### src/rtl/rand_word_arb.sv
// rand_word_arb: two-requester round-robin arbiter that assembles a WIDTH-bit random word
// from a serial bit source and hands it to the granted requester.
// Define RAND_LFSR_EN to use an internal 16-bit Galois LFSR instead of RAND_IN.
module rand_word_arb #(
    parameter int          WIDTH = 8,
    parameter logic [15:0] SEED  = 16'hACE1
) (
    input  logic             CLK,
    input  logic             RESET,
    input  logic             RAND_IN,
    output logic             RAND_EN,
    input  logic [1:0]       REQ,
    output logic [1:0]       GNT,
    output logic [1:0]       VALID,
    input  logic [1:0]       ACK,
    output logic [WIDTH-1:0] DATA,
    output logic             BUSY
);
    localparam int CW = $clog2(WIDTH + 1);

    typedef enum logic [1:0] {IDLE, COLLECT, DONE} state_t;

    state_t           state, state_n;
    logic [1:0]       gnt_n;
    logic             last, last_n;
    logic [CW-1:0]    cnt, cnt_n;
    logic [WIDTH-1:0] word, word_n;
    logic             bit_in;

`ifdef RAND_LFSR_EN
    logic [15:0] lfsr;
    logic        unused_rand_in;
    assign unused_rand_in = RAND_IN;
    assign bit_in = lfsr[0];
    // Galois LFSR advances only on cycles where a bit is consumed; a zero seed would lock up
    always_ff @(posedge CLK) begin
        if (RESET)
            lfsr <= (SEED == 16'h0000) ? 16'h0001 : SEED;
        else if (RAND_EN)
            lfsr <= (lfsr >> 1) ^ (lfsr[0] ? 16'hB400 : 16'h0000);
    end
`else
    logic unused_seed;
    assign unused_seed = ^SEED;
    assign bit_in = RAND_IN;
`endif

    // state, grant, round-robin pointer, counter and shift register
    always_ff @(posedge CLK) begin
        if (RESET) begin
            state <= IDLE;
            GNT   <= 2'b00;
            last  <= 1'b1;
            cnt   <= '0;
            word  <= '0;
        end else begin
            state <= state_n;
            GNT   <= gnt_n;
            last  <= last_n;
            cnt   <= cnt_n;
            word  <= word_n;
        end
    end

    // next state: arbitrate in IDLE, shift bits in COLLECT, wait for the owner's ACK in DONE
    always_comb begin
        state_n = state;
        gnt_n   = GNT;
        last_n  = last;
        cnt_n   = cnt;
        word_n  = word;
        case (state)
            IDLE: begin
                if (|REQ) begin
                    state_n = COLLECT;
                    gnt_n   = (REQ == 2'b11) ? (last ? 2'b01 : 2'b10) : REQ;
                    cnt_n   = '0;
                    word_n  = '0;
                end
            end
            COLLECT: begin
                if (~|(REQ & GNT)) begin
                    state_n = IDLE;
                    gnt_n   = 2'b00;
                end else begin
                    word_n = {word[WIDTH-2:0], bit_in};
                    cnt_n  = cnt + CW'(1);
                    if (cnt == CW'(WIDTH - 1))
                        state_n = DONE;
                end
            end
            DONE: begin
                if (|(ACK & GNT)) begin
                    state_n = IDLE;
                    gnt_n   = 2'b00;
                    last_n  = GNT[1];
                end
            end
            default: begin
                state_n = IDLE;
                gnt_n   = 2'b00;
            end
        endcase
    end

    assign VALID   = (state == DONE) ? GNT : 2'b00;
    assign DATA    = (state == DONE) ? word : '0;
    assign BUSY    = state != IDLE;
    assign RAND_EN = state == COLLECT;
endmodule

### config.mk
export PLATFORM = asap7
export DESIGN_NAME = rand_word_arb
export DESIGN_NICKNAME = d
export VERILOG_FILES = /design/src/rtl/rand_word_arb.sv
export SDC_FILE = /design/constraint.sdc
export NUM_CORES = 1
export LEC_CHECK = 0
export BUFFER_PORTS_ARGS = -buffer_cell BUFx3_ASAP7_75t_R
export CAP_MARGIN = 20
export CELL_PAD_IN_SITES_DETAIL_PLACEMENT = 2
export CELL_PAD_IN_SITES_GLOBAL_PLACEMENT = 2
export CORE_MARGIN = 0.75
export CORE_UTILIZATION = 35
export CORNER = BC
export DETAILED_ROUTE_END_ITERATION = 10
export PLACE_DENSITY_LB_ADDON = 0.1
export SLEW_MARGIN = 25
export SYNTH_ARGS = -nofsm -noshare
export SYNTH_HDL_FRONTEND = slang
export SYNTH_SLANG_ARGS = --single-unit
export TNS_END_PERCENT = 5
### constraint.sdc
# times in ps, capacitances in fF
create_clock -name CLK -period 195 [get_ports CLK]
set_clock_uncertainty 5 [all_clocks]
set_input_delay 19.5 -clock CLK [delete_from_list [all_inputs] [get_ports CLK]]
set_output_delay 19.5 -clock CLK [all_outputs]
set_load 2 [all_outputs]
# Word-level counts from Yosys, hierarchy flattened
# Cells that the tools add are included.
[word_totals]
ff_bits = 17
output_inout_bits = 14
word_cells = 45
[op_classes]
n_addsub = 1
n_eq_ne = 9
n_mux = 18
bitwise = 2
n_reduce_logical = 10
[ops]
columns = ["op", "n"]
rows = [
  ["2-to-1 mux 8 bit", 3],
  ["2-to-1 mux 2 bit", 9],
  ["case mux 8 bit (2 select lines)", 1],
  ["case mux 2 bit (3 select lines)", 2],
  ["AND reduction 3 bit", 3],
  ["2-to-1 mux 4 bit", 2],
  ["case mux 4 bit (2 select lines)", 1],
  ["!= test 2 bit (second input constant)", 3],
  ["OR reduction 2 bit", 3],
  ["adder 4 x 1 -> 4 bit (second input constant)", 1],
  ["AND 2 bit", 2],
  ["== test 2 bit (second input constant)", 2],
  ["== test 4 x 3 -> 1 bit (second input constant)", 1],
  ["nonzero test 2 bit", 2],
  ["!= test 3 x 2 -> 1 bit (second input constant)", 1],
  ["== test 2 x 1 -> 1 bit (second input constant)", 1],
  ["logical NOT 2 bit", 1],
  ["!= test 2 x 1 -> 1 bit (second input constant)", 1],
  ["AND reduction 2 bit", 1],
]

# Longest topological paths before layout
# Gate-level depths: netlist (run 1).
[logic_depth]
word_depth = 4
depth_mapped = 5
mapped_depth_nobuf = 5

# Least setup slack after synthesis (run 1)
# No wires, ideal clock.
[synth_path]
path_kind = "reg-to-reg"
startpoint = "register state[0]"
endpoint = "register word[0]"
setup_time_ps = 15.1
arrival_time_ps = 132.2
required_time_ps = 174.9
path_slack_ps = 42.7
stages_incl_launch_ff = 6
cell_sequence = "DFFHQNx1 -> OA21x2 -> AO221x2 -> BUFx6f -> AOI21x1 -> OA21x2"
[synth_between]
elab_chain_len = 3
elab_cells_between_ends = 7
classes_between = "eq/ne: 3; mux: 1; reduce/logical: 3"
[synth_rtl]
columns = ["element", "line_no", "source"]
rows = [
  ["from (decl)", "23", "state_t state, state_n;"],
  ["from (signal assigned)", "57", "state <= state_n;"],
  ["== test 2 x 1 -> 1 bit or logical NOT 2 bit (tied branches)", "72", "case (state)"],
  ["!= test 2 x 1 -> 1 bit (no source line), or another cell as far along", "-", ""],
  ["AND reduction 3 bit (no source line)", "-", ""],
  ["to (signal assigned)", "61", "word <= word_n;"],
  ["to (decl)", "27", "logic [WIDTH-1:0] word, word_n;"],
]
# Parallel ways exist; a longest one is shown, timed or not.
# A chain may end at the register's enable or synchronous reset.

# Worst setup path after layout (run 1)
[layout_path]
startpoint = "register state[0]"
endpoint = "output port DATA[2]"
[layout_between]
elab_chain_len = 2
[layout_rtl]
columns = ["element", "line_no", "source"]
rows = [
  ["== test 2 bit", "107", "assign DATA = (state == DONE) ? word : '0;"],
  ["2-to-1 mux 8 bit", "107", ""],
  ["to (decl)", "16", "output logic [WIDTH-1:0] DATA,"],
]
# Every way passes these cells.

==> parameters.txt, run 1 <==
Parameter                              Value

Die
  IO Pins    21
  Overall die width    7.92 microns
  Core area    39.6 sq um
  Site Rows    23
  Starting density of the core    36.5%
  Vertical die dimension    between 7 and 8 microns
  Die area    62.7 sq um

Drt
  Avg WL per Cell    1.77 microns
  DRC violation count after routing    0
  Via count    1087
  Drt first pass iters    2
  Antenna viol nets, final    0
  Vias/cell    between 6 and 7
  Initial detailed-routing violation count    32
  Total Wirelength    319 microns

Status
  Status    completed

Placed design
  Worst slack after detailed placement    about 29 ps
  Estimated wirelength of the detail-placed design    approximately 250 microns
  Inst Count DP    roughly 180
  RePlAce Congestion    0.491
  IO buf count    20

Power
  Total power of the final layout    around 0.00025 W
  Power per Cell Area    approximately 14000 nW/um^2
  Leakage    roughly 10 nW
  Worst ir drop on vdd    3.35 mV

Synthesis
  Async set or reset register ratio after synthesis    0%
  Summed instance area of the synthesized netlist    14.4 sq um
  Sequential-to-total area share from yosys stat    34.3%
  Average cell area after synthesis    0.130 sq um
  Most frequently used flop master after synthesis    DFFHQNx1_ASAP7_75t_R
  Synth warn    1
  Cells after synthesis    111
  Synthesized net count    118
  Number of distinct library cells after synthesis    30
  Flip-flop and latch count after synthesis    17

CTS
  CTS buffer count    3
  H-Tree Level Count    1
  Maximum clock path buffer count    2
  Buffers inserted during post-CTS setup optimization    0
  Clock tree from TritonCTS    built
  Clock slew at the register clock pins of the worst setup and hold paths    23 ps
  Clock network latency to the later pin of the worst-skew pair    33 ps
  Clk Tree Root Cell    BUFx2_ASAP7_75t_R
  Total number of clock tree sinks    17

STA
  Final hold viol count    0
  Max_slew headroom    84.4%
  Transition time of the tightest slew-check pin    50.0 ps
  Worst Slack Setup Final    14.6 ps
  RSZ-0062 raised after global routing    no
  Total negative slack for setup checks    0 ps
  Final setup violation count    0
  Final Cycle Share    roughly 93%
  Number of max-slew violations in the final report    0
  Maximum clock rate    5.54 GHz
  Worst hold slack    about 1.6 ps
  Final period demand of the worst path    180 ps

Final layout
  # nets final    142
  Fraction of final layout cells with drive strength greater than 1    36.6%
  Area added between synthesis and finish    20.8%
  Non-filler cells in the finished layout    180
  Diodes inserted    0

Setup path
  Most common cell type on the critical path    BUFx3_ASAP7_75t_R
  Max stage delay on crit path    slightly above 40 ps
  Chain of cells forming the critical path    BUFx3 > NAND2x2 > NOR2x1 > BUFx3
  Kind of launch point of the worst setup path    flop
  Worst EP arrival    156 ps
  CP max-delay cell    DFFHQNx1_ASAP7_75t_R
  Worst setup path class    reg2out
  Maximum fanout along the worst path    13
  Kind of cell adding the most delay to the critical path    flip-flops
  Nature of the critical path endpoint    primary output
  WP data required    ~170 ps
  Count of buffer and inverter cells on the critical path    2

Job
  Number of violations of the max-capacitance limit    0

Global routing
  Overall fraction of global-route tracks in use    slightly below 7%
  Aggregate global routing overflow    0
  Via count of the first global-routing pass    1149
  Largest net degree at the start of global routing    14
  Wire length of the first global-routing pass    roughly 530 microns

Hold path
  Worst min-delay path category    in2reg
==> metal layers <==
layer / track usage (%) / vias up / part of all wire (%) / wire, microns
M3: 14.8 / 39 / 50 / 161
M7: 0 / - / 0 / 0
M1: - / 445 / - / -
M6: 0 / 0 / 0 / 0
M5: 1.90 / 0 / 2.5 / 8
M2: 14.4 / 593 / 41 / 130
M4: 2.15 / 10 / 6.0 / 19
==> area by class of cell <==
| type | count | area (sq um) |
|---|---|---|
| well taps | 46 | 1.34 |
| flip-flops and latches | 17 | 4.96 |
| fillers | 259 | 22.1 |
| multi-input cells | 76 | 8.02 |
| clock buffers | 4 | 0.292 |
| inverters | 13 | 0.685 |
| repair buffers | 24 | 2.14 |
==> what timing repair did <==
item,in CTS,in global routing
hold buffers,1,0
endpoints found under the hold margin,7,0
gates resized for setup,0,0
==> worst register-to-register path, stage by stage (launching register included) <==
cell,delay (ps)
DFFHQNx1_ASAP7_75t_R,48
INVx3_ASAP7_75t_R,14
AO221x2_ASAP7_75t_R,42
OA211x2_ASAP7_75t_R,39
OAI22x1_ASAP7_75t_R,11
==> through the flow <==
step,utilization (%),instance area (sq um)
final,44.1,17.4
after global routing,44.1,17.4
after global placement,43.1,17.1
after CTS,44.1,17.4
after detailed placement,43.1,17.1
after floorplan,-,14.4
==> final timing paths <==
path / from / to / slack (ps) / cells after the start
setup / recovery: state[0] / DATA[2] / 15 / 4
hold / removal: REQ[1] / GNT[0] / 2 / 3
setup reg to reg: GNT[1] / cnt[1] / 26 / 4
hold reg to reg: word[7] / word[7] / 43 / 2
==> synth_stat cells (2+ instances only) <==
library cell / number / area, sq um
AND3x1_ASAP7_75t_R: 4 / 0.350
OR4x1_ASAP7_75t_R: 7 / 0.714
NAND2x1_ASAP7_75t_R: 2 / 0.175
OA211x2_ASAP7_75t_R: 4 / 0.467
OAI21x1_ASAP7_75t_R: 2 / 0.233
INVx3_ASAP7_75t_R: 3 / 0.219
NOR2x1_ASAP7_75t_R: 11 / 0.962
INVx1_ASAP7_75t_R: 8 / 0.350
AOI21x1_ASAP7_75t_R: 12 / 1.40
OA21x2_ASAP7_75t_R: 6 / 0.612
AO32x1_ASAP7_75t_R: 2 / 0.233
AOI22x1_ASAP7_75t_R: 2 / 0.292
OR3x1_ASAP7_75t_R: 2 / 0.175
DFFHQNx1_ASAP7_75t_R: 17 / 4.96
AO21x1_ASAP7_75t_R: 9 / 0.787
AND4x1_ASAP7_75t_R: 3 / 0.306
NAND2x2_ASAP7_75t_R: 2 / 0.292
AND2x2_ASAP7_75t_R: 2 / 0.175
INVx2_ASAP7_75t_R: 2 / 0.117
==> report_power, final <==
group	leakage [nW]	internal, W	switching, W	total (W)
Clock	0.174	0.0000275	0.0000430	0.0000704
Combinational	7.37	0.0000174	0.0000286	0.0000461
Sequential	2.75	0.000133	0.00000198	0.000135
Total	10.3	0.000178	0.0000736	0.000252
==> sequential cells by signal, indices dropped and copies added (netlist names) <==
register	cells
word	8
last	1
GNT	2
state	2
cnt	4
==> cells in the final DEF (no fill, tap or decap) <==
cell type / instances
OAI21x1_ASAP7_75t_R: 2
AND2x2_ASAP7_75t_R: 2
OAI22x1_ASAP7_75t_R: 1
AND3x1_ASAP7_75t_R: 4
BUFx3_ASAP7_75t_R: 22
BUFx6f_ASAP7_75t_R: 1
AO221x1_ASAP7_75t_R: 1
AO221x2_ASAP7_75t_R: 1
BUFx2_ASAP7_75t_R: 5
AO32x1_ASAP7_75t_R: 2
INVx3_ASAP7_75t_R: 3
NAND2x2_ASAP7_75t_R: 2
OR2x2_ASAP7_75t_R: 1
AND4x1_ASAP7_75t_R: 3
OR4x1_ASAP7_75t_R: 7
AOI21x1_ASAP7_75t_R: 12
DFFHQNx1_ASAP7_75t_R: 17
OR3x1_ASAP7_75t_R: 2
OA211x2_ASAP7_75t_R: 4
AOI22x1_ASAP7_75t_R: 2
OA21x2_ASAP7_75t_R: 6
NAND2x1_ASAP7_75t_R: 2
INVx2_ASAP7_75t_R: 2
NOR2x1_ASAP7_75t_R: 11
AO22x1_ASAP7_75t_R: 1
AO21x1_ASAP7_75t_R: 9
INVx1_ASAP7_75t_R: 8
AOI211x1_ASAP7_75t_R: 1
==> cell families (layout without fill, tap and decap cells) <==
logic type / after synthesis / count (layout) / synth area share [%]
AO/OA/AOI/OAI: 42 / 42 / 33.1
buffers and inverters: 18 / 41 / 10.1
flip-flops: 17 / 17 / 34.3
AND/OR/NAND/NOR: 34 / 34 / 22.4
(Power assumes the default switching activity.)
==> inputs of run 2 (changes only) <==
- clock period: 195 -> 180 ps (I/O delays scaled with it)
==> run 2 against run 1 <==
  * Non-clock buffer count up 4
  * Combinational power up 15%
  * Count of clock-buffer cells in the layout unchanged
  * Utilization up 1.0 points
  * Worst setup slack worse by 12 ps
==> parameters.txt, run 2 (synthesis gave the netlist of run 1 again) <==
Parameter                              Value

Setup path
  Nature of the critical path endpoint    primary output
  Max stage delay on crit path    44 ps
  Chain of cells forming the critical path    BUFx4f > INVx2 > NAND2x2 > INVx2 > BUFx3
  Kind of launch point of the worst setup path    flop
  WP data required    between 150 and 200 ps
  Endpoint of the worst register-to-register path    cnt[1]
  Register-to-Register Path Depth    4
  Worst reg2reg path startpoint    GNT[1]
  Launching element of the worst setup path    state[0]
  Worst setup path class    reg2out
  CP max-delay cell    DFFHQNx1_ASAP7_75t_R
  Maximum fanout along the worst path    14
  Worst EP arrival    roughly 150 ps
  Register-to-register setup slack    16 ps
  Most common cell type on the critical path    INVx2_ASAP7_75t_R

Final layout
  Registers with the most flip-flops    word: 8 flops, cnt: 4 flops
  Leading cell types in the layout, fill and taps excluded    25 x BUFx3_ASAP7_75t_R, 16 x DFFHQNx1_ASAP7_75t_R, 12 x AOI21x1_ASAP7_75t_R
  Max reg flops    8
  Final cell area excluding filler cells    17.8 sq um
  Most common cell after layout, fill and taps aside    BUFx3_ASAP7_75t_R
  Area added between synthesis and finish    23.6%
  Diodes inserted    0
  Register ranked first by flip-flop count    word
  # nets final    147
  Fraction of final layout cells with drive strength greater than 1    38.8%

Global routing
  Wire length of the first global-routing pass    roughly 530 microns
  Via count of the first global-routing pass    ~1.1k
  Overall fraction of global-route tracks in use    between 6 and 7%
  Largest net degree at the start of global routing    14
  Aggregate global routing overflow    0

STA
  Worst hold slack    2.57 ps
  Final hold viol count    0
  Transition time of the tightest slew-check pin    52.5 ps
  RSZ-0062 raised after global routing    yes
  Final Cycle Share    98.3%
  Final period demand of the worst path    177 ps
  Maximum clock rate    around 5.7 GHz
  Number of max-slew violations in the final report    0
  Max_slew headroom    83.6%
  Final setup violation count    0

Die
  IO Pins    21
  Site Rows    23
  Core area    approximately 40 sq um
  Die area    62.7 sq um
  Vertical die dimension    just under 8 microns
  Overall die width    7.92 microns
  Starting density of the core    between 30% and 40%

CTS
  H-Tree Level Count    1
  CTS buffer count    3
  Clock network latency to the later pin of the worst-skew pair    34 ps
  Clock tree from TritonCTS    built
  Clk Tree Root Cell    BUFx2_ASAP7_75t_R
  Clock slew at the register clock pins of the worst setup and hold paths    24 ps
  Total number of clock tree sinks    17
  Maximum clock path buffer count    2

Power
  Total power of the final layout    ~0.00028 W
  Worst ir drop on vdd    3.61 mV
  Power per Cell Area    15500 nW/um^2
  Leakage    approximately 11 nW

Status
  Status    completed

Drt
  M2 routed wirelength after detailed routing    about 140 microns
  Wire length on M4    22 microns
  Total M3 wirelength after detailed routing    159 microns
  Top sig layer    M5
  Avg WL per Cell    roughly 1.8 microns
  Antenna viol nets, final    0
  Initial detailed-routing violation count    10
  Drt first pass iters    2
  DRC violation count after routing    0
  Vias/cell    around 6.1
  Total Wirelength    329 microns
  Via count    1132

Placed design
  Estimated wirelength of the detail-placed design    between 200 and 250 microns
  RePlAce Congestion    0.492
  Area after detailed placement    17.1 sq um
  IO buf count    20

Hold path
  Worst min-delay path category    in2reg
  Number of stages on the worst hold path    3
  Hold_sp    RAND_IN
  Endpoint with the worst hold slack    word[0]

Job
  Number of violations of the max-capacitance limit    0
## run 2: timing repair
| action | in CTS | in global routing |
|---|---|---|
| hold endpoints to repair | 8 | 0 |
| hold buffers | 2 | 0 |
| pin swaps | 1 | 1 |
| setup endpoints to repair | 8 | 9 |
| setup buffers | 2 | 0 |
| gates resized for setup | 1 | 1 |
| cloned | 0 | 1 |
## run 2: critical path, delay by kind of cell, from the launching register on
kind          cells  cell delay [ps]
simple gates      1               15
buf+inv           4               60
flops             1               44
## run 2: per-layer routing
metal	up-vias	GRT usage, %
M2	617	15.5
M4	12	2.15
M6	0	0
M5	0	2.42
M7	-	0
M1	456	-
M3	47	13.9
## run 2: per-stage QoR
stage / utilization [%] / setup slack, ps / setup TNS (ps) / cells
after detailed placement: 43.2 / 14.9 / 0 / 176
after global routing: 45.1 / -3.15 / -11.9 / 185
after floorplan: - / 27.7 / 0 / 111
after global placement: 43.2 / 17.9 / 0 / 176
after CTS: 44.8 / 0.960 / 0 / 184
final: 45.1 / 3.02 / 0 / 185
## run 2: worst max-delay path by stage
| stage | to | slack (ps) |
|---|---|---|
| detailed placement | GNT[0] | 15 |
| CTS | DATA[2] | 1 |
| finish | RAND_EN | 3 |
| global placement | cnt[1] | 18 |
| global route | DATA[5] | -3 |
| floorplan | word[0] | 28 |
## run 2: layout make-up
cell class              instances  area (sq um)
inverters                      13         0.685
repair buffers                 28          2.45
clock buffers                   4         0.292
flip-flops and latches         17          4.97
fillers                       275          21.7
well taps                      46          1.34
multi-input cells              77          8.11
## run 2: power by group
part	internal, W	total (W)	switching [W]	leakage [nW]
Clock	0.0000298	0.0000782	0.0000484	0.174
Combinational	0.0000207	0.0000528	0.0000320	7.76
Sequential	0.000144	0.000146	0.00000223	2.80
Total	0.000195	0.000277	0.0000827	10.7
==> inputs of run 3 (changes only) <==
- ABC_AREA: unset -> 1
- BUFFER_PORTS_ARGS: -buffer_cell BUFx3_ASAP7_75t_R -> unset
- CORE_UTILIZATION: 35 -> 38
- DONT_BUFFER_PORTS: unset -> 1
==> run 3 against run 2 <==
  * Maximum frequency up 3.9%
  * Register-to-register slack worse by 2 ps
  * Critical path depth down 2
  * Cell count unchanged
  * Sequential share of layout area up 0.17 points
  * Wire length down 12%
  * Via count down 6.5%
  * Global-route usage down 0.63 points
  * Critical path type unchanged
==> parameters.txt, run 3 <==
Parameter                              Value

Final layout
  Register ranked first by flip-flop count    word
  Most common cell after layout, fill and taps aside    NOR2x1_ASAP7_75t_R
  Max reg flops    8
  Area added between synthesis and finish    16.0%
  Non-filler cells in the finished layout    185
  Fraction of final layout cells with drive strength greater than 1    20.1%
  # nets final    about 150
  Share of the core filled with cells    45.1%
  Diodes inserted    0
  Registers with the most flip-flops    word: 8 flops, cnt: 4 flops
  Final cell area excluding filler cells    around 18 sq um
  Leading cell types in the layout, fill and taps excluded    19 x NOR2x1_ASAP7_75t_R, 17 x DFFHQNx1_ASAP7_75t_R, 16 x AOI21x1_ASAP7_75t_R

Setup path
  Register-to-register setup slack    14 ps
  Chain of cells forming the critical path    BUFx3 > INVx1 > AND3x1
  Worst reg2reg path startpoint    state[0]
  Register-to-Register Path Depth    6
  WP data required    157 ps
  Kind of cell adding the most delay to the critical path    flip-flops
  Nature of the critical path endpoint    primary output
  Count of buffer and inverter cells on the critical path    2
  Launching element of the worst setup path    state[1]
  CP max-delay cell    DFFHQNx1_ASAP7_75t_R
  Worst EP arrival    147 ps
  Max stage delay on crit path    48 ps
  Kind of launch point of the worst setup path    flop
  Endpoint of the worst register-to-register path    cnt[3]
  End point of the critical path    VALID[1]
  Worst setup path class    reg2out
  Crit path depth    3
  Maximum fanout along the worst path    5

Global routing
  Via count of the first global-routing pass    between 1k and 1.5k
  Aggregate global routing overflow    0
  Wire length of the first global-routing pass    477 microns
  Overall fraction of global-route tracks in use    6.36%
  Largest net degree at the start of global routing    23

Die
  Die area    61.4 sq um
  Site Rows    23
  IO Pins    21
  Overall die width    7.84 microns
  Core area    39.2 sq um
  Vertical die dimension    ~7.8 microns
  Starting density of the core    roughly 40%

Synthesis
  Cells after synthesis    128
  Synthesized net count    135
  Async set or reset register ratio after synthesis    0%
  Average cell area after synthesis    0.119 sq um
  Top cell type by total area after synthesis    DFFHQNx1_ASAP7_75t_R
  Number of distinct library cells after synthesis    19
  Synth warn    1
  Area contributors post-synth    DFFHQNx1_ASAP7_75t_R 33%, AOI21x1_ASAP7_75t_R 12%, NOR2x1_ASAP7_75t_R 11%
  Most frequently used flop master after synthesis    DFFHQNx1_ASAP7_75t_R
  Sequential-to-total area share from yosys stat    32.5%
  Top post-synthesis cells by count    19 x NOR2x1_ASAP7_75t_R, 17 x DFFHQNx1_ASAP7_75t_R, 16 x AOI21x1_ASAP7_75t_R
  Summed instance area of the synthesized netlist    roughly 15 sq um
  Flip-flop and latch count after synthesis    17
  Cell with the most instances after synthesis    NOR2x1_ASAP7_75t_R
  Yosys top cell area share    32.5%

Placed design
  RePlAce Congestion    approximately 0.5
  IO buf count    0
  Area after detailed placement    roughly 17 sq um
  Inst Count DP    176
  Estimated wirelength of the detail-placed design    223 microns

Power
  Portion of total power attributed to combinational logic    23.4%
  Power per Cell Area    19300 nW/um^2
  Total power of the final layout    0.000341 W
  Int Power    0.000234 W
  Power spent charging and discharging nets    0.000107 W
  Share of power burned in the clock network    roughly a third
  Part of the power in registers    44.5%
  Worst ir drop on vdd    3.91 mV
  Net switching fraction of the power    31.5%
  Leakage    10.1 nW

STA
  Final period demand of the worst path    170 ps
  RSZ-0062 raised after global routing    no
  Final hold viol count    0
  Final Cycle Share    94.6%
  Max_slew headroom    about 76%
  Final setup violation count    0
  Number of max-slew violations in the final report    0
  Total negative slack for setup checks    0 ps
  Maximum clock rate    5.87 GHz
  Transition time of the tightest slew-check pin    around 76 ps

CTS
  Clk Tree Root Cell    BUFx2_ASAP7_75t_R
  Maximum clock path buffer count    2
  Quantity of gates resized following cts    0
  Total number of clock tree sinks    17
  Clock network latency to the later pin of the worst-skew pair    34 ps
  CTS buffer count    3
  Clock slew at the register clock pins of the worst setup and hold paths    25 ps
  H-Tree Level Count    1
  Clock tree from TritonCTS    built

Drt
  Initial detailed-routing violation count    5
  DRC violation count after routing    0
  Via count    roughly 1.1k
  Drt first pass iters    2
  Vias/cell    between 5 and 6
  Antenna viol nets, final    0
  Avg WL per Cell    1.56 microns
  Total Wirelength    289 microns

Status
  Status    completed

Hold path
  Hold_sp    RAND_IN
  Number of stages on the worst hold path    4
  Worst min-delay path category    in2reg

Job
  Number of violations of the max-capacitance limit    0
-- run 3: cell types whose count changed in the layout (fill, tap and decap cells not counted), moves of 7 or more --
cell                 before  now
BUFx3_ASAP7_75t_R        25    5
NAND2x1_ASAP7_75t_R       3   13
OAI21x1_ASAP7_75t_R       2   12
OR3x1_ASAP7_75t_R         2   11
NOR2x1_ASAP7_75t_R       11   19
OR4x1_ASAP7_75t_R         7    0
-- run 3: cells by family (layout without fill, tap and decap cells) --
family	after synthesis	count (layout)	share of synthesized area, %
and+or+nand+nor	53	53	32.1
AOI/OAI and AO/OA	35	35	25.6
buffers and inverters	22	33	8.70
DFF	17	17	32.5
xor gates and xnor gates	1	1	1.05
-- run 3: how the worst min path moves through the flow --
stage,to,slack (ps)
after floorplan,GNT[0],23
after global placement,word[5],10
after detailed placement,word[5],10
after CTS,GNT[0],0.008
after global routing,last,0.4
final,word[0],1
-- run 3: cell type report --
class                      count  area (sq um)
clock buffer                   4         0.452
multi-input combinational     89          8.97
inverter                      16         0.802
fill                         269          21.5
sequential                    17          4.96
tap                           46          1.34
timing repair buffer          13          1.17
-- run 3: per-stage QoR --
stage               setup slack [ps]  hold slack (ps)
global placement                18.2             9.55
global route                    4.02            0.437
floorplan                       3.55             22.6
finish                          9.68             1.20
detailed placement              14.9             9.71
CTS                             3.92          0.00844
-- run 3: what timing repair did --
| action | 4_1_cts | 5_1_grt |
|---|---|---|
| endpoints found under the setup margin | 0 | 6 |
| hold buffers | 5 | 1 |
| hold endpoints to repair | 17 | 1 |
| setup buffers | 0 | 0 |
-- run 3: tightest hold or removal path, delay by kind of cell --
family | cells | cell delay [ps]
AOI/OAI and AO/OA | 2 | 12
and+or+nand+nor | 1 | 12
buffers and inverters | 1 | 11
-- run 3: routing by layer --
metal | routed length [microns] | vias to the layer above | global-route usage (%)
M1 | - | 436 | -
M2 | 119 | 571 | 13.5
M3 | 141 | 34 | 12.8
M4 | 15 | 17 | 1.96
M5 | 12 | 0 | 2.66
M6 | 0 | 0 | 0
M7 | 0 | - | 0
-- run 3: power by group through the flow --
stage          clock network (W)  registers, W  logic (W)
3_5_place_dp                   0      0.000158  0.0000745
6_report                0.000110      0.000152  0.0000797
5_1_grt                 0.000117      0.000152  0.0000838
3_3_place_gp                   0      0.000157  0.0000735
2_1_floorplan                  0      0.000158  0.0000621
4_1_cts                 0.000112      0.000152  0.0000811
